**config.mk**
```make
export PLATFORM = ihp-sg13g2
export DESIGN_NAME = read_buffer
export DESIGN_NICKNAME = d
export VERILOG_FILES = /design/src/rtl/read_buffer_pkg.sv /design/src/rtl/read_buffer.sv
export SDC_FILE = /design/constraint.sdc
export NUM_CORES = 1
export LEC_CHECK = 0
export BUFFER_PORTS_ARGS = -buffer_cell sg13g2_buf_4
export CAP_MARGIN = 20
export CORE_ASPECT_RATIO = 1.4
export CORE_MARGIN = 20
export CORE_UTILIZATION = 51
export CTS_BUF_LIST = sg13g2_buf_2
export DETAILED_ROUTE_END_ITERATION = 12
export MAX_ROUTING_LAYER = Metal4
export PLACE_DENSITY = 0.8
export SETUP_SLACK_MARGIN = 0.3
export SYNTH_ARGS = -nofsm -noshare
export SYNTH_HDL_FRONTEND = slang
export SYNTH_SLANG_ARGS = --single-unit
```
**constraint.sdc**
```tcl
create_clock -name clk -period 1.35 [get_ports clk]
set_clock_uncertainty 0.2 [all_clocks]
set_input_delay 0.27 -clock clk [delete_from_list [all_inputs] [get_ports clk]]
set_output_delay 0.27 -clock clk [all_outputs]
set_load 0.005 [all_outputs]
```
**src/rtl/read_buffer_pkg.sv**
```systemverilog
// -----------------------------------------------------------------------------
// read_buffer_pkg
// Shared constants and types for the read_buffer block.
//   LINE_WIDTH  : default width of one memory line in bits
//   WORD_WIDTH  : default width of one emitted slice in bits
//   IDX_WIDTH   : width of the base/bounds/index fields
//   state_t     : IDLE / BUSY state encoding
//   clamp_bound : min(bounds, slice count) used when a line is captured
// -----------------------------------------------------------------------------
package read_buffer_pkg;

   localparam int LINE_WIDTH = 512;
   localparam int WORD_WIDTH = 64;
   localparam int IDX_WIDTH  = 8;

   typedef enum logic {
      ST_IDLE = 1'b0,
      ST_BUSY = 1'b1
   } state_t;

   // Requests past the end of the line are trimmed to the number of slices.
   function automatic logic [IDX_WIDTH-1:0] clamp_bound(
      input logic [IDX_WIDTH-1:0] bounds,
      input logic [IDX_WIDTH-1:0] n_slices
   );
      return (bounds > n_slices) ? n_slices : bounds;
   endfunction

endpackage

```
**src/rtl/read_buffer.sv**
```systemverilog
// -----------------------------------------------------------------------------
// read_buffer
// Captures one FULL_WIDTH memory line and streams it out WIDTH bits at a time,
// MSB-first, from slice index `base` up to (not including) `bounds`.
//
// Ports
//   clk       : clock, all state changes on the rising edge
//   rst       : synchronous active-high reset
//   rready    : a line is presented on rdata this cycle (captured on the edge)
//   rdata     : memory line, slice 0 is the top WIDTH bits
//   odata_req : consumer can take a slice this cycle
//   base      : first slice index to emit (sampled with rready)
//   bounds    : one past the last slice index to emit (sampled with rready)
//   oready    : odata holds a valid slice that is consumed this cycle
//   odata     : current slice
// -----------------------------------------------------------------------------
module read_buffer
   import read_buffer_pkg::*;
#(
   parameter int FULL_WIDTH = LINE_WIDTH,
   parameter int WIDTH      = WORD_WIDTH
) (
   input  logic                  clk,
   input  logic                  rst,
   input  logic                  rready,
   input  logic [FULL_WIDTH-1:0] rdata,
   input  logic                  odata_req,
   input  logic [IDX_WIDTH-1:0]  base,
   input  logic [IDX_WIDTH-1:0]  bounds,
   output logic                  oready,
   output logic [WIDTH-1:0]      odata
);

   // Slice count per line; assumed to fit the 8-bit index fields.
   localparam logic [IDX_WIDTH-1:0] N_SLICES  = IDX_WIDTH'(FULL_WIDTH / WIDTH);
   localparam int                   SEL_WIDTH = $clog2(FULL_WIDTH);

   state_t                r_state;
   logic [IDX_WIDTH-1:0]  r_idx;
   logic [IDX_WIDTH-1:0]  r_bound;
   logic [FULL_WIDTH-1:0] r_line;

   logic                  w_active;
   logic                  w_last;
   logic [SEL_WIDTH-1:0]  w_msb;
   logic [WIDTH-1:0]      w_slice;

   // A slice is pending only while busy and the index is still inside the range.
   assign w_active = (r_state == ST_BUSY) && (r_idx < r_bound);
   assign w_last   = (r_idx == (r_bound - 8'd1));
   assign oready   = w_active && odata_req;
   assign odata    = w_slice;

   // NOTE: every signal assigned in this block gets a default first, so no
   // path leaves it unassigned and no latch is inferred.
   always_comb begin
      w_msb   = '0;
      w_slice = '0;
      // Guard keeps the part-select inside the line once idx has run off the end.
      if (r_idx < N_SLICES) begin
         w_msb   = SEL_WIDTH'(FULL_WIDTH - 1 - int'(r_idx) * WIDTH);
         w_slice = r_line[w_msb -: WIDTH];
      end
   end

   // NOTE: sequential state uses non-blocking assignments so every register
   // samples the pre-edge values regardless of statement order.
   always_ff @(posedge clk) begin
      if (rst) begin
         // NOTE: the wide line register is reset as well, because odata must
         // read zero after reset rather than stale data.
         r_state <= ST_IDLE;
         r_idx   <= '0;
         r_bound <= '0;
         r_line  <= '0;
      end else if (rready) begin
         // A new line always wins, dropping whatever remained of the old one.
         r_line  <= rdata;
         r_idx   <= base;
         r_bound <= clamp_bound(bounds, N_SLICES);
         r_state <= ST_BUSY;
      end else if (r_state == ST_BUSY) begin
         if (!w_active) begin
            // Empty range (bound <= base): nothing to emit.
            r_state <= ST_IDLE;
         end else if (oready) begin
            r_idx <= r_idx + 8'd1;
            if (w_last) begin
               r_state <= ST_IDLE;
            end
         end
      end
   end

endmodule

```
After elaboration in Yosys (flattened, before gate mapping):

Cells that the tools add are included.

* bits in registers: 529
* logic and storage cells: 29

* muxes and demuxes: 11
* $lt $le $gt $ge: 3
* reductions and logical operators: 6
* add/sub/neg operators: 3
* shifts and indexed selects: 1
* equal/unequal tests: 1

Operators by type and width (number)
* $shiftx 575x10->64: 1
* $mux 64: 1
* $mux 8: 5
* $sub 9x9->9 const A: 1
* $add 8x1->8 const B: 1
* $eq 8x8->1: 1
* $gt 8x4->1 const B: 1
* $lt 8x4->1 const B: 1
* $lt 8x8->1: 1
* $sub 8x1->8 const B: 1
* $reduce_bool 2->1: 3
* $mux 1: 5
* $reduce_and 3->1: 1
* $logic_and 1x1->1: 2

Logic depth before layout (Yosys ltp):

* depth after elaboration: 7
* mapped depth: 7

Worst setup path after synthesis:

No wires, ideal clock.

* kind: register to output
* from: register r_idx[2]
* to: output port odata[19]
* cell stages (with the launch flop): 7
* arrival: 916 ps
* setup slack: -36 ps
* path buffers: 3
* cell sequence: dfrbpq_1 -> buf_2 -> buf_4 -> buf_2 -> mux4_1 -> nand2_1 -> a21oi_1

* cells in the longest elaborated chain, start to end: 3

RTL lines
* start: declaration: line read_buffer.sv:39 `logic [IDX_WIDTH-1:0] r_idx;`
* start signal: assignment: line read_buffer.sv:79 `r_idx <= base;`
* start signal: assignment: line read_buffer.sv:87 `r_idx <= r_idx + 8'd1;`
* $sub 9x9->9: line read_buffer.sv:61 `w_msb = SEL_WIDTH'(FULL_WIDTH - 1 - int'(r_idx) * WIDTH);`
* $shiftx 575x10->64: line read_buffer.sv:62 `w_slice = r_line[w_msb -: WIDTH];`
* $mux 64 *: line read_buffer.sv:60 `if (r_idx < N_SLICES) begin`
* end: declaration: line read_buffer.sv:31 `output logic [WIDTH-1:0] odata`

Mark *: on every way between the ends. The rest lies on a longest branch, timed or not.

Worst setup path after layout:

* from: register r_idx[4]
* to: output port odata[12]

* cells in the longest elaborated chain, start to end: 2

RTL lines (line)
* $lt 8x4->1: read_buffer.sv:60
* $mux 64: read_buffer.sv:60

No other way between the ends.

==> impl_results.rst <==
.. list-table::
   :header-rows: 1

   * - Metric
     - Value
   * - Combined area of the multi-input logic cells
     - 20100 sq um
   * - Final weighted congestion of routability-driven global placement
     - 0.8150
   * - Largest stage delay on the critical path
     - 0.24 ns
   * - Count of nets after finishing
     - 5791
   * - Area used by sequential logic in the layout
     - 25750 sq um
   * - Final Hold Fails
     - 0
   * - H-tree levels
     - 5
   * - Unrepaired setup endpoints after global routing
     - true
   * - Max Clock Freq
     - 420.6 MHz
   * - Post-Place Setup Slack
     - -0.2826 ns
   * - Height of the chip
     - 399.8 um
   * - Cell with the most instances on the worst path
     - buf_8
   * - Total number of vias
     - 38605
   * - Initial antenna violation count
     - 0
   * - Status
     - complete, but fails checks
   * - Overall routing resource usage
     - 0.3145
   * - Filler Cells Inserted
     - 1621
   * - Number of warnings reported in the yosys synthesis log
     - 1
   * - Antenna Diode Count
     - 0
   * - Die outline width
     - 297.0 um
   * - Placed Instance Area
     - 63340 sq um
   * - Maximum number of pins on one net before global-route repair
     - 17
   * - Buffer depth of the longest clock path
     - 4
   * - Lkg Pwr
     - 1599 nW
   * - Average cell area after synthesis
     - 17.40 sq um
   * - Root Buffer
     - buf_2
   * - Area inside the core boundary
     - 91250 sq um
   * - Number of slew-limit violations in the final report
     - 0
   * - Sort of element at the end of the critical path
     - output port
   * - Via count of the first global-routing pass
     - 33866
   * - Setup violation total in the final timing report
     - 569
   * - First-pass iteration count of the detailed router
     - 6
   * - Number of standard-cell rows in the floorplan
     - 94
   * - Type of the worst setup path
     - register to output port
   * - Number of top-level pins
     - 597
   * - Total of buffers placed on input and output ports
     - 596
   * - Violations in the final reports
     - max-fanout violations, negative setup slack
   * - Share of the cycle needed by the critical path after routing
     - 1.761
   * - Proportion of layout cells with a drive suffix above 1
     - 0.2320
   * - Largest voltage drop on the vdd net
     - 13.54 mV
   * - Setup slack after layout
     - -1.028 ns
   * - Insertion delay to the later sink of the worst-skew pair
     - 0.68 ns
   * - Library cell contributing the largest single delay on the critical path
     - dfrbpq_1
   * - Count of different cell masters after synthesis
     - 29
   * - Number of routed nets with antenna violations
     - 0
   * - Final worst path period need
     - 2.378 ns
   * - Pins over their fanout limit
     - 1
   * - CTS tree
     - built
   * - Max-cap viol count
     - 0
   * - Arrival time of the worst setup path
     - 1.91 ns
   * - Part of the Yosys area used for sequential elements
     - 0.5454
   * - Clk sink count
     - 525
   * - Clock slew seen by the registers of the worst setup and hold paths
     - 0.10 ns
   * - Pwr dens
     - 457.8 nW/um^2
   * - Wire length of the first global-routing pass
     - 303100 um
   * - Average via count per standard cell
     - 7.257
   * - CP Buf/Inv Count
     - 6
   * - Half-perimeter wire length after placement
     - 109300 um
   * - Min-delay worst type
     - input pin to register
   * - Worst-margin pin slew
     - 0.4667 ns
   * - Total global routing overflow
     - 0
   * - Endpoint required time on the critical path
     - 0.88 ns
   * - Family of cells with the greatest summed delay on the critical path
     - buffers and inverters
   * - Initial core utilization
     - 0.5168
   * - Relative max-transition margin
     - 0.8139
   * - Cell area after synthesis
     - 47160 sq um
   * - Detailed Route WL
     - 253800 um
   * - DRC violations left
     - 0
   * - Cell count after synthesis
     - 2710
   * - Count of state elements after synthesis
     - 525
   * - Number of tap cells added at floorplan
     - 0
   * - Startpoint type of the worst setup path
     - register
   * - Maximum fanout along the worst path
     - 7
   * - Final cell area excluding filler cells
     - 83590 sq um
   * - Area growth from synthesis to final layout
     - 77.26%
   * - Number of buffers inserted during clock tree synthesis
     - 164
   * - Die area
     - 118700 sq um
   * - List of cells traversed by the critical path
     - nor4_2 -> nand2b_1 -> buf_4 -> buf_8 -> buf_8 -> buf_16 -> buf_16 -> a21oi_2 -> buf_8
   * - Routed wire length per instance
     - 47.70 um
   * - Drt initial violations
     - 6496
[path summary, 6_finish.rpt]
| kind | startpoint | to | slack [ns] | cells past startpoint |
|---|---|---|---|---|
| worst max-delay path | r_idx[4] | odata[12] | -1.03 | 9 |
| worst min-delay path | rdata[96] | r_line[96] | 0.02 | 4 |
| worst max register to register | r_idx[2] | r_state | -0.98 | 22 |
| worst min register to register | r_line[406] | r_line[406] | 0.12 | 2 |
[state kept, by name, indices dropped and copies added (netlist names)]
register	count
r_idx	8
r_state	1
r_bound	4
r_line	512
[tightest hold or removal path, cell delays in order]
cell           delay, ns
dlygate4sd3_1       0.38
buf_4               0.09
nand2_1             0.05
a21oi_1             0.08
[per-stage QoR]
| stage | instances | power, W | setup TNS (ns) | utilization | hold WS (ns) |
|---|---|---|---|---|---|
| 5_1_grt | 5320 | 0.03854 | -124.93 | 0.9161 | -0.06227 |
| 4_1_cts | 5186 | 0.03515 | -92.60 | 0.8873 | -0.1184 |
| 2_1_floorplan | 3234 | 0.02479 | 0 | - | 0.07646 |
| 3_3_place_gp | 4061 | 0.02677 | -18.14 | 0.6937 | 0.08602 |
| 3_5_place_dp | 4067 | 0.02685 | -32.65 | 0.6942 | 0.09223 |
| 6_report | 5320 | 0.03826 | -145.47 | 0.9161 | 0.02183 |
[what timing repair did]
item                                   in CTS  in global routing
setup buffers                              27                 25
hold buffers                              865                126
setup endpoints to repair                  70                590
endpoints found under the hold margin     525                341
resized for setup                         202                 93
pin swaps                                  79                 14
gates cloned                                0                  0
[per-layer routing]
metal   GRT usage  routed length [um]  vias up
Metal1          -                   -    14270
Metal2     0.5787              103000    18718
Metal3     0.3095               98760     5617
Metal4    0.05674               52040        0
Metal5          -                   0        -
[cells in the final DEF, fill, tap and decap left out, types with 4 or more instances in the layout]
| cell | count |
|---|---|
| nand2_1 | 1076 |
| dlygate4sd3_1 | 971 |
| buf_4 | 590 |
| tiehi | 525 |
| a21oi_1 | 516 |
| dfrbpq_1 | 510 |
| buf_2 | 284 |
| buf_1 | 260 |
| buf_8 | 129 |
| mux4_1 | 128 |
| nand2_2 | 87 |
| a21oi_2 | 68 |
| inv_1 | 45 |
| buf_16 | 36 |
| dfrbpq_2 | 15 |
| inv_2 | 9 |
| nor4_2 | 8 |
| nor2_1 | 7 |
| nand3_1 | 6 |
| nand2b_1 | 5 |
| nor2b_1 | 4 |
| o21ai_1 | 4 |
| nor3_1 | 4 |
[report_power, final]
part	internal, W	switching [W]
Sequential	0.0217	0.000488
Clock	0.00274	0.00550
Combinational	0.00434	0.00348
[Yosys cell counts]
master | instances | area (sq um)
buf_1 | 138 | 1002
tiehi | 1 | 7.258
nand3_1 | 6 | 54.43
a22oi_1 | 3 | 32.55
nor4_2 | 2 | 43.55
dfrbpq_1 | 525 | 25720
buf_8 | 10 | 235.9
mux4_1 | 128 | 4877
o21ai_1 | 4 | 36.29
mux2_1 | 1 | 18.14
xor2_1 | 1 | 14.52
nor3_1 | 6 | 54.43
nand2_1 | 1163 | 8441
xnor2_1 | 2 | 29.03
buf_4 | 7 | 101.6
a221oi_1 | 2 | 29.03
nand4_1 | 3 | 32.66
nor2_1 | 8 | 58.06
nor4_1 | 7 | 76.20
nand3b_1 | 3 | 38.10
inv_1 | 6 | 32.66
nand2b_1 | 6 | 54.43
and2_1 | 1 | 9.072
buf_2 | 82 | 743.9
a21oi_1 | 584 | 5298
or2_1 | 1 | 9.072
nor2b_1 | 6 | 54.43
a21o_1 | 2 | 25.40
or4_1 | 2 | 29.03
[cells by family after synthesis]
family,share of synthesized area
XOR/XNOR,0.0009234
flip-flops,0.5454
other,0.0001539
AO/OA/AOI/OAI,0.1150
AND/OR/NAND/NOR,0.1899
multiplexers,0.1038
buffers and inverters,0.04486
[area by class of cell]
class | instances | area share
Tie cell | 525 | 0.04558
Multi-Input combinational cell | 1941 | 0.2404
Inverter | 6 | 0.0004558
Sequential cell | 525 | 0.3080
Clock buffer | 177 | 0.01921
Clock inverter | 50 | 0.003516
Timing Repair Buffer | 2096 | 0.3828
Note: power is estimated with default switching activity, not from simulation.
